[config.mk]
export PLATFORM = ihp-sg13g2
export DESIGN_NAME = seq_alu
export DESIGN_NICKNAME = d
export VERILOG_FILES = /design/src/rtl/seq_alu_pkg.sv /design/src/rtl/seq_alu_shift_step.sv /design/src/rtl/seq_alu.sv
export SDC_FILE = /design/constraint.sdc
export NUM_CORES = 1
export LEC_CHECK = 0
export ABC_CLOCK_PERIOD_IN_PS = 2150
export BUFFER_PORTS_ARGS = -buffer_cell sg13g2_buf_2
export CAP_MARGIN = 40
export CORE_AREA = 20 20 123 126
export DETAILED_ROUTE_END_ITERATION = 8
export DIE_AREA = 0 0 143 146
export GPL_TIMING_DRIVEN = 1
export HOLD_SLACK_MARGIN = 0.08
export PLACE_DENSITY = 0.75
export SLEW_MARGIN = 40
export SYNTH_ARGS = -nofsm -noshare
export SYNTH_HDL_FRONTEND = slang
export SYNTH_HIERARCHICAL = 1
export SYNTH_SLANG_ARGS = --single-unit
[constraint.sdc]
create_clock -name Clk -period 2.15 [get_ports Clk]
set_input_delay 0.3225 -clock Clk [delete_from_list [all_inputs] [get_ports Clk]]
set_output_delay 0.3225 -clock Clk [all_outputs]
set_load 0.03 [all_outputs]
[src/rtl/seq_alu_pkg.sv]
// Shared types and opcode helpers for the multi-cycle ALU (seq_alu).
package seq_alu_pkg;

  typedef enum logic [3:0] {
    ADD = 4'd0,
    LSL = 4'd1,
    LSR = 4'd2,
    XOR = 4'd3,
    SNE = 4'd4,
    MOV = 4'd5,
    SEQ = 4'd6,
    MSK = 4'd7,
    ASR = 4'd8,
    ROL = 4'd9,
    ROR = 4'd10
  } alu_op_t;

  typedef enum logic [1:0] {
    IDLE = 2'd0,
    ITER = 2'd1,
    DONE = 2'd2
  } seq_alu_state_t;

  // Fill source for the vacated bit of a single-position shift.
  localparam logic [1:0] FILL_ZERO = 2'd0;
  localparam logic [1:0] FILL_SIGN = 2'd1;
  localparam logic [1:0] FILL_ROT  = 2'd2;

  function automatic logic is_iterative(alu_op_t op);
    return op inside {LSL, LSR, ASR, ROL, ROR, MSK};
  endfunction

  function automatic logic shift_right(alu_op_t op);
    return op inside {LSR, ASR, ROR};
  endfunction

  function automatic logic [1:0] shift_fill(alu_op_t op);
    case (op)
      ASR:      return FILL_SIGN;
      ROL, ROR: return FILL_ROT;
      default:  return FILL_ZERO;
    endcase
  endfunction

endpackage

[src/rtl/seq_alu_shift_step.sv]
// Single-position shift/rotate: one step of the iterative datapath and
// one link of the barrel chain.
module alu_shift_step
  import seq_alu_pkg::*;
#(
  parameter int unsigned W = 8
) (
  input  logic         i_right,
  input  logic [1:0]   i_fill,
  input  logic [W-1:0] i_val,
  output logic [W-1:0] o_val_c,
  output logic         o_bit_c
);

  logic w_fill_bit;

  always_comb begin
    w_fill_bit = 1'b0;
    if (i_right) begin
      o_bit_c = i_val[0];
      if (i_fill == FILL_ROT)       w_fill_bit = i_val[0];
      else if (i_fill == FILL_SIGN) w_fill_bit = i_val[W-1];
      o_val_c = {w_fill_bit, i_val[W-1:1]};
    end else begin
      o_bit_c = i_val[W-1];
      if (i_fill == FILL_ROT) w_fill_bit = i_val[W-1];
      o_val_c = {i_val[W-2:0], w_fill_bit};
    end
  end

endmodule

[src/rtl/seq_alu.sv]
// Multi-cycle ALU with Start/Done handshake and registered result/flags.
// Define BARREL_SHIFT_EN to compute all shifts in a single cycle.
module seq_alu
  import seq_alu_pkg::*;
#(
  parameter int unsigned W  = 8,
  parameter int unsigned AW = 3,
  parameter int unsigned IW = 5
) (
  input  logic          Clk,
  input  logic          Reset_n,
  input  logic          Start,
  input  logic [3:0]    OP,
  input  logic [W-1:0]  InputA,
  input  logic [W-1:0]  InputB,
  input  logic [AW-1:0] Amt,
  input  logic [IW-1:0] Immediate,
  input  logic          SC_in,
  output logic          Busy,
  output logic          Done,
  output logic [W-1:0]  Out,
  output logic          Zero,
  output logic          Parity,
  output logic          Odd,
  output logic          Carry,
  output logic          Illegal
);

  localparam int unsigned CW = $clog2(W + 1);
  localparam int unsigned W1 = W + 1;

  seq_alu_state_t r_state;
  alu_op_t        r_op;
  logic [W-1:0]   r_val;
  logic [CW-1:0]  r_cnt;
  logic [W-1:0]   r_out;
  logic           r_zero, r_parity, r_odd, r_carry, r_illegal, r_busy, r_done;

  alu_op_t        w_op;
  logic [W-1:0]   w_imm, w_init, w_res, w_step_val;
  logic [CW-1:0]  w_amt;
  logic           w_msk_oob, w_step_bit, w_load, w_iter, w_carry, w_illegal;

  assign w_op      = alu_op_t'(OP);
  assign w_imm     = W'(Immediate);
  assign w_init    = (w_op == MSK) ? W'(1) : InputA;
  assign w_msk_oob = (InputB >= W'(W));

  // Effective step count; shift amounts beyond W saturate at W steps.
  always_comb begin
    if (w_op == MSK)         w_amt = CW'(InputB);
    else if (32'(Amt) >= W)  w_amt = CW'(W);
    else                     w_amt = CW'(Amt);
  end

  alu_shift_step #(.W(W)) u_step (
    .i_right (shift_right(r_op)),
    .i_fill  (shift_fill(r_op)),
    .i_val   (r_val),
    .o_val_c (w_step_val),
    .o_bit_c (w_step_bit)
  );

`ifdef BARREL_SHIFT_EN
  logic [W-1:0] w_bar_val;
  logic         w_bar_bit;

  // W chained steps; stage i is bypassed once i reaches the step count.
  for (genvar i = 0; i < W; i++) begin : g_bar
    logic [W-1:0] w_in, w_sv, w_out;
    logic         w_cin, w_sb, w_cout;
    if (i == 0) begin : g_head
      assign w_in  = w_init;
      assign w_cin = 1'b0;
    end else begin : g_link
      assign w_in  = g_bar[i-1].w_out;
      assign w_cin = g_bar[i-1].w_cout;
    end
    alu_shift_step #(.W(W)) u_bstep (
      .i_right (shift_right(w_op)),
      .i_fill  (shift_fill(w_op)),
      .i_val   (w_in),
      .o_val_c (w_sv),
      .o_bit_c (w_sb)
    );
    assign w_out  = (CW'(i) < w_amt) ? w_sv : w_in;
    assign w_cout = (CW'(i) < w_amt) ? w_sb : w_cin;
  end

  assign w_bar_val = g_bar[W-1].w_out;
  assign w_bar_bit = g_bar[W-1].w_cout;
`endif

  // Result decode: w_load writes Out/flags this edge, w_iter enters ITER.
  always_comb begin
    w_load    = 1'b0;
    w_iter    = 1'b0;
    w_res     = '0;
    w_carry   = 1'b0;
    w_illegal = 1'b0;
    if (r_state == IDLE && Start) begin
      w_load = 1'b1;
      if (is_iterative(w_op)) begin
        if (w_op == MSK && w_msk_oob) w_res = '0;
`ifdef BARREL_SHIFT_EN
        else begin
          w_res   = w_bar_val;
          w_carry = w_bar_bit;
        end
`else
        else if (w_amt == '0) w_res = w_init;
        else begin
          w_load = 1'b0;
          w_iter = 1'b1;
        end
`endif
      end else begin
        case (w_op)
          ADD:     {w_carry, w_res} = W1'(InputA) + W1'(InputB) + W1'(SC_in);
          XOR:     w_res = InputA ^ InputB;
          MOV:     w_res = InputB;
          SEQ:     w_res = W'(InputA == w_imm);
          SNE:     w_res = W'(InputA != w_imm);
          default: w_illegal = 1'b1;
        endcase
      end
    end else if (r_state == ITER && r_cnt == CW'(1)) begin
      w_load  = 1'b1;
      w_res   = w_step_val;
      w_carry = w_step_bit;
    end
  end

  always_ff @(posedge Clk or negedge Reset_n) begin
    if (!Reset_n) begin
      r_state   <= IDLE;
      r_op      <= ADD;
      r_val     <= '0;
      r_cnt     <= '0;
      r_out     <= '0;
      r_zero    <= 1'b1;
      r_parity  <= 1'b0;
      r_odd     <= 1'b0;
      r_carry   <= 1'b0;
      r_illegal <= 1'b0;
      r_busy    <= 1'b0;
      r_done    <= 1'b0;
    end else begin
      if (w_load) begin
        r_out     <= w_res;
        r_zero    <= ~|w_res;
        r_parity  <= ^w_res;
        r_odd     <= w_res[0];
        r_carry   <= w_carry;
        r_illegal <= w_illegal;
      end
      case (r_state)
        IDLE: begin
          r_done <= 1'b0;
          if (w_load) begin
            r_state <= DONE;
            r_done  <= 1'b1;
          end else if (w_iter) begin
            r_state <= ITER;
            r_busy  <= 1'b1;
            r_op    <= w_op;
            r_val   <= w_init;
            r_cnt   <= w_amt;
          end
        end
        ITER: begin
          r_val <= w_step_val;
          r_cnt <= r_cnt - CW'(1);
          if (w_load) begin
            r_state <= DONE;
            r_busy  <= 1'b0;
            r_done  <= 1'b1;
          end
        end
        DONE: begin
          r_state <= IDLE;
          r_done  <= 1'b0;
        end
        default: r_state <= IDLE;
      endcase
    end
  end

  assign Busy    = r_busy;
  assign Done    = r_done;
  assign Out     = r_out;
  assign Zero    = r_zero;
  assign Parity  = r_parity;
  assign Odd     = r_odd;
  assign Carry   = r_carry;
  assign Illegal = r_illegal;

endmodule

======== Word-level counts from Yosys, hierarchy flattened ========
Cells that the tools add are included.
operators by class
  multiplexer cells ....................... 47
  reduce and logical (&&, ||, !) cells .... 20
  bitwise gates (word level) .............. 2
  eq/ne operators ......................... 25
  add/subtract/negate cells ............... 3
  $lt $le $gt $ge ......................... 1
operators by type and width
  operator                                                                              number
  8-bit 2-to-1 mux                                                                      9
  8-bit case mux with 5 select lines                                                    1
  1-bit 2-to-1 mux                                                                      25
  4-bit equality test (second input constant)                                           6
  4-bit by 3-bit equality test with 1-bit output (second input constant)                4
  8-bit case mux with 2 select lines                                                    1
  4-bit by 2-bit equality test with 1-bit output (second input constant)                3
  4-bit 2-to-1 mux                                                                      3
  8-bit by 8-bit adder with 9-bit output                                                1
  9-bit by 1-bit adder with 9-bit output                                                1
  4-bit by 1-bit equality test with 1-bit output (second input constant)                2
  8-bit by 5-bit equality test with 1-bit output                                        1
  8-bit by 4-bit greater-or-equal comparator with 1-bit output (second input constant)  1
  4-bit logical NOT                                                                     2
  8-bit by 5-bit inequality test with 1-bit output                                      1
  2-bit case mux with 2 select lines                                                    2
  4-bit case mux with 2 select lines                                                    1
  8-bit OR reduction                                                                    1
  8-bit XOR reduction                                                                   1
  8-bit XOR                                                                             1
  2-bit 2-to-1 mux                                                                      3
  2-bit inequality test (second input constant)                                         3
  3-bit AND reduction                                                                   2
  3-bit nonzero test                                                                    2
  16 further kinds                                                                      21
word-level totals
  output and inout port bits .............. 15
  register bits ........................... 33
  input port bits ......................... 32
  word-level logic and storage cells ...... 110

======== Depth between registers and ports, before layout ========
Gate-level depths: netlist (run 1).
  word-level depth ........................ 11
  gate-level depth with buffers ........... 13
  gate-level depth less buffers ........... 12

======== Cells and area by module ========
Netlist (run 1), hierarchy kept.
modules (own cells, without submodules)
  module          instances  seq. area each (µm²)  cells each  area an instance (µm²)
  seq_alu         1          1567.6                351         4894.8
  alu_shift_step  1          0.0                   16          223.1

======== Worst setup path after synthesis (run 1) ========
Ideal clock, no wire load.
  kind .................................... register to register
  start point ............................. register r_op[1]
  end point ............................... register r_parity, in the netlist Parity
  setup slack ............................. 291 ps
  setup time .............................. 133 ps
  buffers on the path ..................... 1
  arrival ................................. 1726 ps
  clock period less this slack ............ 1859 ps
  cell stages (with the launch flop) ...... 14
  required time ........................... 2017 ps
  cells stage by stage .................... dfrbpq_1 nor2_1 nor3_1 buf_8 mux2_1 a221oi_1 a21o_1 nand3_1 and3_1 or3_1 a21o_1 and2_1 o21ai_1 nand4_1
on the way
  elaborated cells between the ends (all ways) .. 16
  classes of those cells .................. 6 x eq/ne; 7 x mux; 3 x reduce/logical
RTL lines
  item                                                                                          line                      text
  start: declaration                                                                            seq_alu.sv:33             alu_op_t r_op;
  start signal: assignment                                                                      seq_alu.sv:166            r_op <= w_op;
  4-bit by 2-bit equality test with 1-bit output / 4-bit equality test (equally long branches)  seq_alu_pkg.sv:34         return op inside {LSR, ASR, ROR};
  3-bit nonzero test (*)                                                                        seq_alu_pkg.sv:34
  8-bit 2-to-1 mux (*)                                                                          seq_alu_shift_step.sv:19  if (i_right) begin
  via w_step_val[1]                                                                             seq_alu.sv:40             logic [W-1:0] w_imm, w_init, w_res, w_step_val;
  8-bit 2-to-1 mux (*)                                                                          seq_alu.sv:127            end else if (r_state == ITER && r_cnt == CW'(1)) begin
  8-bit 2-to-1 mux (*)                                                                          seq_alu.sv:101            if (r_state == IDLE && Start) begin
  8-bit XOR reduction (*)                                                                       seq_alu.sv:152            r_parity <= ^w_res;
  end signal: assignment                                                                        seq_alu.sv:152
  end: declaration                                                                              seq_alu.sv:37             logic r_zero, r_parity, r_odd, r_carry, r_illegal, r_busy, r_done;
The timed path passes the listed nets; every way through them passes the cells marked *.
A chain may end at the register's enable or synchronous reset.

======== Final worst setup path (run 1) ========
Same ends and word-level chain as after synthesis.

==> metrics.txt, run 1 <==
status finished clean; fillers about 630; via count ~2,900; WL/cell approximately 26 um; vias in the first global route between 2,000 and 3,000; largest net degree at the start of global routing 9; final RePlAce weighted congestion around 0.54; Max-Cap Viols 0; Hold Startpoint Zero; deepest clock path buffer count 2; area share of the largest cell type after synthesis between 30% and 40%; FP Rows 27; simple-gate share of the synthesized area 28.6%; ANT nets after route 0; total CTS buffers 9; XOR/XNOR share of the synthesized area under 10%; Max Used Layer Metal4; hold path cells 2; clock latency on the worst-skew pair 220 ps; I/O pin cnt 47; core area between 0.01 and 0.015 mm2; RSZ-0062 raised after global routing no; DR iter-0 viols ~190; Metal4 WL post-DR a little over 500 um; VDD IR-drop max between 7000 and 8000 uV; max-fanout violation count 0; CTS sink count 32; Min Clock Period, post-route about 2000 ps; Fin Setup TNS 0 ps; Synth Register Bits 32; # placed instances 421; fin area between 0.005 and 0.006 mm2; CTS root buffer buf_4; storage element area approximately 0.0016 mm2; r2r endpoint Parity; final hold violations 0; prevailing post-synth register cell dfrbpq_1; Critical Path End Type flop; initial antenna violation count 0; Global Route Usage Sum ~7.6%; Yosys warnings 4; Worst-Margin Slew about 330 ps; total grt overflow 0; Leak Pwr around 0.33 uW; wire length on Metal2 between 5 and 6 mm; # diodes 0; Gate Count Post-Synth between 300 and 400; top post-synthesis cells by count 38 x nor2_1, 32 x dfrbpq_1, 31 x o21ai_1; Hold Path Sink Zero; Die X around 140 um; r2r setup slk 150 ps; Final setup viols 0; RR Startpoint r_op[1]; post_cts resized 0; first-pass GRT wire length 18.1 mm; WL final about 11 mm; Worst R2R Path Depth 11; clk slew on worst S/H paths about 40 ps; count leader, synth nor2_1; worst path arrival time about 2100 ps; CTS tree built; final non-filler cell total between 400 and 500; drt via density 6.67; Final HPWL DP about 9.1 mm; tap cells 0; P per Cell Area about 450 mW/mm2; DR WL Metal3 approximately 5 mm; CTS Hold Buffers Added 0; Area growth syn-to-layout 9.07%; Setup Fix Bufs, Post-CTS 0; H-tree levels 3; Mapped Nets between 300 and 400; PortBufs 46; post-synthesis compound-gate area fraction between 20% and 30%; largest family of logic cells by synthesized area simple AND/OR/NAND/NOR gates; fin. max-slew vios 0; sequential area share after synthesis around 31%; Peak Freq ~500 MHz; Initial Util slightly below 50%; Crit Path Max Fanout 6; Die Y between 100 and 150 um; placed inst area approximately 0.0054 mm2; Avg Inst Size Synth 13.9 um2; DRC 0; Worst setup SP type flop; number of iterations in the first detailed-routing pass 4; number of nets in the layout ~470; synth unique cells 40; top cells by area, synth dfrbpq_1 31%, o21ai_1 5.5%, a221oi_1 5.4%, nor2_1 5.4%, mux2_1 5.0%; Final Skew between 5 and 6 ps; die area ~0.021 mm2; post-synth top area cell dfrbpq_1; post-synthesis mux area share 4.96%; multi-input logic area approximately 0.0031 mm2; Mapped Area ~0.005 mm2; fin crit share 93.0%; share of layout cells above drive strength 1 between 15 and 20%; Required @ worst endpoint ~2300 ps; Hold Path Class reg -> reg; Crit Path Class reg -> reg; Slew HR between 80% and 90%
## cell usage in the layout (no fill, tap or decap), types with 4 or more instances in the layout
cell type  count
and2_1         6
nor2b_1        8
a21oi_1       20
and3_1         5
buf_2         49
nand2b_1       9
nor3_1        12
nand3_1       12
inv_1         25
mux2_1        14
buf_1         25
nand2_1       30
a21o_1        14
o21ai_1       31
nand3b_1       4
nor2_1        38
buf_4          9
xnor2_1       12
nor4_1         4
a22oi_1       12
nor4_2         4
dfrbpq_1      32
or4_1          4
xor2_1         8
a221oi_1      19
## per-layer routing
metal	up-vias	global-route usage [%]
Metal5	-	0
Metal3	80	11.5
Metal2	1337	19.9
Metal1	1458	-
Metal4	0	0.0437
## area by class of cell
cell class                 instances  share of cell area [%]
multi-input combinational        290                    55.8
sequential                        32                    28.1
timing repair buffer              74                    11.2
inverter                          26                    2.57
clock buffer                       9                    2.34
## critical path, stage by stage (launching register included)
cell and delay (ps):
dfrbpq_1 220, nor2_1 50, nor3_1 140, buf_1 180
buf_1 180, mux2_1 220, a221oi_1 280, xor2_1 190
nand3_1 160, and2_1 120, o21ai_1 40, nand4_1 100
## how the worst max path moves through the flow
| stage | start | to | slack [ps] |
|---|---|---|---|
| 2_1_floorplan | r_op[1] | Parity | 290 |
| 3_3_place_gp | InputA[0] | Parity | 180 |
| 3_5_place_dp | InputA[0] | Parity | 110 |
| 4_1_cts | r_op[1] | Parity | 110 |
| 5_1_grt | r_op[1] | Parity | 20 |
| 6_report | r_op[1] | Parity | 150 |
## cells by family after synthesis
family          Yosys count
simple gates            156
flops                    32
mux                      14
xor+xnor                 20
buf+inv                  45
compound gates          100
## flip-flops by register name, summed over array words and instances, names as in the netlist
name	flops
Out	8
r_state	2
r_op	4
r_val	8
Done	1
Busy	1
Zero	1
Carry	1
Parity	1
Illegal	1
r_cnt	4
## through the flow
stage / power [uW] / worst slack (ps) / util [%] / hold WS, ps
CTS: 2510 / 113 / 53.2 / 303
finish: 2510 / 150 / 53.3 / 300
floorplan: 1950 / 291 / - / 284
global route: 2650 / 19.0 / 53.3 / 299
detailed placement: 2220 / 108 / 51.9 / 291
global placement: 2190 / 182 / 51.9 / 286
## where the power goes
part / switching (uW) / internal, uW
combinational: 551 / 403
clock: 132 / 153
sequential: 119 / 1150
total: 802 / 1700
No activity file was read; power rests on OpenSTA's default activity.
==> run 2: changes to the inputs <==
ABC_AREA = 1   (was unset)
CORE_AREA = 20 20 117 120   (was 20 20 123 126)
DIE_AREA = 0 0 137 140   (was 0 0 143 146)
PLACE_DENSITY = 0.76   (was 0.75)
==> metrics.txt, run 2 <==
area share of the largest cell type after synthesis 34.6%; r2r setup slk around 280 ps; Mapped Nets 400; PnR worst setup slack roughly 280 ps; r2r endpoint Parity; final RePlAce weighted congestion between 0.5 and 0.6; origin of the worst setup path r_op[1]; most frequent cells in the layout 77 x nand2_1, 48 x inv_1, 47 x buf_2; Hold Path Class reg -> reg; post_cts resized 0; Final Skew 3.63 ps; DR iter-0 viols 173; ANT nets after route 0; CTS root buffer buf_4; via count approximately 2,600; drt via density about 6; Peak Freq roughly 540 MHz; Setup Fix Bufs, Post-CTS 0; count leader, synth nand2_1; share of layout cells above drive strength 1 a little under a fifth; clk slew on worst S/H paths approximately 40 ps; Gate Count Post-Synth 368; CTS Hold Buffers Added 0; RR Startpoint r_op[1]; number of iterations in the first detailed-routing pass 4; Avg Inst Size Synth 12.3 um2; Mapped Area around 0.0045 mm2; FP Rows 25; fin. max-slew vios 0; final core utilization between 50% and 60%; Initial Util between 40% and 50%; Required @ worst endpoint roughly 2300 ps; prevailing post-synth register cell dfrbpq_1; sequential area share after synthesis between 30% and 40%; CTS tree built; Slew HR approximately 87%; post-synth top area cell dfrbpq_1; Crit Path Class reg -> reg; largest net degree at the start of global routing 9; worst path arrival time 1970 ps; WL final a little over 10 mm; DR WL Metal3 around 4.6 mm; total grt overflow 0; CP Capture Point Parity; WL/cell about 23 um; PortBufs 46; placed inst area 0.00496 mm2; wire length on Metal2 just under 5 mm; die area roughly 0.019 mm2; top cells by area, synth dfrbpq_1 35%, nand2_1 12%, nor2_1 6.6%, inv_1 5.8%, nand3_1 4.6%; fillers 539; Max-Cap Viols 0; core area 0.00912 mm2; tap cells 0; Synth Register Bits 32; DRC 0; synth unique cells 28; Area growth syn-to-layout 12.2%; vias in the first global route roughly 2,600; Setup Slack @ Placement 146 ps; Fin Setup TNS 0 ps; Worst-Margin Slew 337 ps; Crit Path Max Fanout 7; RSZ-0062 raised after global routing no; Max Used Layer Metal4; Yosys warnings 4; CTS sink count 32; Leak Pwr around 0.27 uW; WHS between 200 and 300 ps; clock latency on the worst-skew pair 220 ps; Final HPWL DP about 8.4 mm; top post-synthesis cells by count 77 x nand2_1, 48 x inv_1, 41 x nor2_1; VDD IR-drop max slightly above 9000 uV; fin area around 0.005 mm2; total CTS buffers 9; Die X between 100 and 150 um; Min Clock Period, post-route 1870 ps; fin crit share approximately 87%; # diodes 0; Worst R2R Path Depth 12; Die Y between 100 and 150 um; leading cell type in the layout, fill and taps excluded nand2_1; P per Cell Area between 400 and 500 mW/mm2; deepest clock path buffer count 2; final hold violations 0; Critical Path End Type flop; Worst setup SP type flop; Metal4 WL post-DR a little over 500 um; Final setup viols 0; Global Route Usage Sum under 10%; status finished clean; max-fanout violation count 0; first-pass GRT wire length 15.8 mm; H-tree levels 3; I/O pin cnt between 40 and 50; initial antenna violation count 0; number of nets in the layout ~460
[run 2: logic make-up after synthesis]
family,Yosys count,share of synthesized area (%)
xor+xnor,14,4.48
mux,3,1.20
compound gates,61,14.2
simple gates,200,37.3
flops,32,34.6
buf+inv,58,8.24
[run 2: power breakdown]
| group | switching (uW) | internal (uW) | total, uW |
|---|---|---|---|
| Sequential | 107 | 1130 | 1240 |
| Clock | 133 | 153 | 285 |
| Combinational | 470 | 284 | 754 |
| Total | 709 | 1570 | 2280 |
[run 2: layout make-up]
cell class / count / area, um2 / area share, %
Timing Repair Buffer: 59 / 513 / 10.1
Sequential cell: 32 / 1570 / 30.8
Inverter: 51 / 283 / 5.56
Clock buffer: 9 / 131 / 2.57
Multi-Input combinational cell: 278 / 2590 / 51.0
[run 2: through the flow]
stage | instances | power [uW]
floorplan | 368 | 1740
global placement | 420 | 1980
detailed placement | 420 | 1990
CTS | 429 | 2280
global route | 429 | 2400
finish | 429 | 2280
[run 2: layer usage]
layer | global-route usage [%] | vias up
Metal5 | 0 | -
Metal4 | 0 | 0
Metal3 | 11.5 | 86
Metal2 | 18.5 | 1177
Metal1 | - | 1354
[run 2: how the worst min path moves through the flow]
| stage | start | to | slack, ps | depth (start not counted) |
|---|---|---|---|---|
| after floorplan | r_cnt[3] | r_cnt[3] | 270 | 2 |
| after global placement | r_cnt[3] | r_cnt[3] | 280 | 2 |
| after detailed placement | r_cnt[3] | r_cnt[3] | 290 | 2 |
| after CTS | Reset_n | r_op[0] | 300 | 1 |
| after global routing | Reset_n | r_op[3] | 290 | 1 |
| final | Busy | Busy | 300 | 2 |
[run 2: critical path: stages (launching register included)]
cell and delay (ps):
dfrbpq_1 220, nor2_1 60, nor3_1 280, buf_1 230
mux2_1 230, a22oi_1 120, nand2_2 110, xnor2_1 140
xnor2_1 120, nand2_1 70, nand2_2 40, nand3_1 90
nand3_1 50
==> run 3: changes to the inputs <==
CELL_PAD_IN_SITES_DETAIL_PLACEMENT = 1   (was unset)
CELL_PAD_IN_SITES_GLOBAL_PLACEMENT = 2   (was unset)
CORE_AREA = 20 20 135 138   (was 20 20 117 120)
DIE_AREA = 0 0 155 158   (was 0 0 137 140)
PLACE_DENSITY = 0.87   (was 0.76)
==> metrics.txt, run 3 (synthesis results as in run 2) <==
status finished clean; Fin Setup TNS 0 ps; final RePlAce weighted congestion slightly above 0.5; P per Cell Area between 400 and 500 mW/mm2; H-tree levels 3; sequence of cells on the critical path buf_2, nand2_2, nor3_2, buf_1, nand2_1, nand3_1, nor2_1, a21oi_1, nand2_1, nand2_1, nand2_1, nand2_1, nand2_1, xnor2_1, nand2_1, nand2_2, nand2b_1, nand3_1; Final HPWL DP between 9 and 10 mm; combinational fraction of design power roughly 33%; Setup Slack @ Placement -7.06 ps; Final setup viols 0; CTS root buffer buf_4; Clock power frac about 13%; DR iter-0 viols 92; Max-Cap Viols 0; die area about 0.024 mm2; clock latency on the worst-skew pair 230 ps; max-fanout violation count 0; Worst Path Buf+Inv 2; Top delay family on crit path simple AND/OR/NAND/NOR gates; Crit Path Class in -> reg; Leak Pwr 0.464 uW; total grt overflow 0; CP max stage cell nor3_2; Crit Path Max Fanout 6; tap cells 0; worst path arrival time between 2000 and 2500 ps; leading cell type in the layout, fill and taps excluded nand2_1; CTS tree built; WL final roughly 11 mm; total CTS buffers 9; wire length on Metal2 about 6.0 mm; switching part of the total 31.1%; Die X around 160 um; core area between 0.01 and 0.015 mm2; fin crit share roughly nine tenths; Required @ worst endpoint about 2300 ps; largest net degree at the start of global routing 9; Final Skew around 4.2 ps; Hold Path Class reg -> reg; I/O pin cnt 47; NetSw approximately 710 uW; CTS Hold Buffers Added 0; Seq pwr share between 50% and 60%; number of nets in the layout between 400 and 500; Setup Fix Bufs, Post-CTS 0; Worst setup SP type input port; most frequent cells in the layout 77 x nand2_1, 48 x inv_1, 47 x buf_2; Min Clock Period, post-route about 2000 ps; number of iterations in the first detailed-routing pass 4; Crit path top cell by count nand2_1; Area growth syn-to-layout 13.5%; clk slew on worst S/H paths roughly 40 ps; Worst-Margin Slew around 320 ps; Global Route Usage Sum 6.53%; PnR worst setup slack 183 ps; DRC 0; Critical Path End Type flop; Initial Util a little over a third; VDD IR-drop max between 5000 and 6000 uV; PortBufs 46; share of layout cells above drive strength 1 a little under a fifth; Peak Freq just over 500 MHz; via count ~2,600; cell-internal power around 1600 uW; # diodes 0; vias in the first global route about 2,800; first-pass GRT wire length 17.8 mm; FP Rows 30; deepest clock path buffer count 2; initial antenna violation count 0; RSZ-0062 raised after global routing no; fin. max-slew vios 0; Slew HR between 80% and 90%; WL/cell between 20 and 30 um; CTS sink count 32; Metal4 WL post-DR between 60 and 70 um; final hold violations 0; slowest stage delay, CP about 190 ps; post_cts resized 0; drt via density between 5 and 6; ANT nets after route 0; Die Y approximately 160 um; fillers slightly above 1,000; DR WL Metal3 5.21 mm
-- run 3: final timing paths --
| kind | startpoint | endpoint | slack (ps) | depth (start not counted) |
|---|---|---|---|---|
| worst max-delay path | OP[0] | Parity | 180 | 18 |
| worst min-delay path | Out[6] | Out[6] | 290 | 2 |
| worst max register to register | r_op[1] | Parity | 340 | 17 |
| worst min register to register | Out[6] | Out[6] | 290 | 2 |
| max in group asynchronous | Reset_n | r_op[2] | 1290 | 3 |
| min in group asynchronous | Reset_n | r_val[5] | 340 | 1 |
-- run 3: area by class of cell --
cell class | instances | area [um2] | area share, %
clock buffer | 9 | 131 | 2.54
multi-input combinational | 278 | 2590 | 50.4
timing repair buffer | 65 | 573 | 11.1
sequential | 32 | 1570 | 30.4
inverter | 51 | 283 | 5.50
-- run 3: per-layer routing --
metal	global-route usage, %	share of wire (%)
Metal5	0	0
Metal4	0	0.54
Metal3	10.5	46
Metal2	16.4	53
-- run 3: worst reg2reg max path, stage by stage, from the launching register on --
cell and delay (ps):
dfrbpq_1 220, nor2_1 60, nor3_1 210, buf_1 190, inv_1 80, nand2_1 60
o21ai_1 70, inv_1 50, nor2_1 70, inv_1 40, nand2_1 110, nand2_1 60
nand2_1 110, xnor2_1 110, nand2_1 80, nand2_2 40, nand2b_1 70, nand3_1 60
-- run 3: power by group through the flow --
stage          Sequential (uW)  Clock (uW)  Combinational (uW)
2_1_floorplan             1300           0                 447
3_3_place_gp              1240           0                 753
3_5_place_dp              1250           0                 768
4_1_cts                   1240         298                 772
5_1_grt                   1260         321                 851
6_report                  1240         291                 763
-- run 3: metrics by stage --
step	instances	area, um2	util, %	total power, uW	hold slack [ps]
after global placement	426	5020	38.6	1990	281
final	435	5150	39.6	2290	295
after floorplan	368	4540	-	1740	269
after global routing	435	5150	39.6	2430	310
after CTS	435	5150	39.6	2310	298
after detailed placement	426	5020	38.6	2020	285
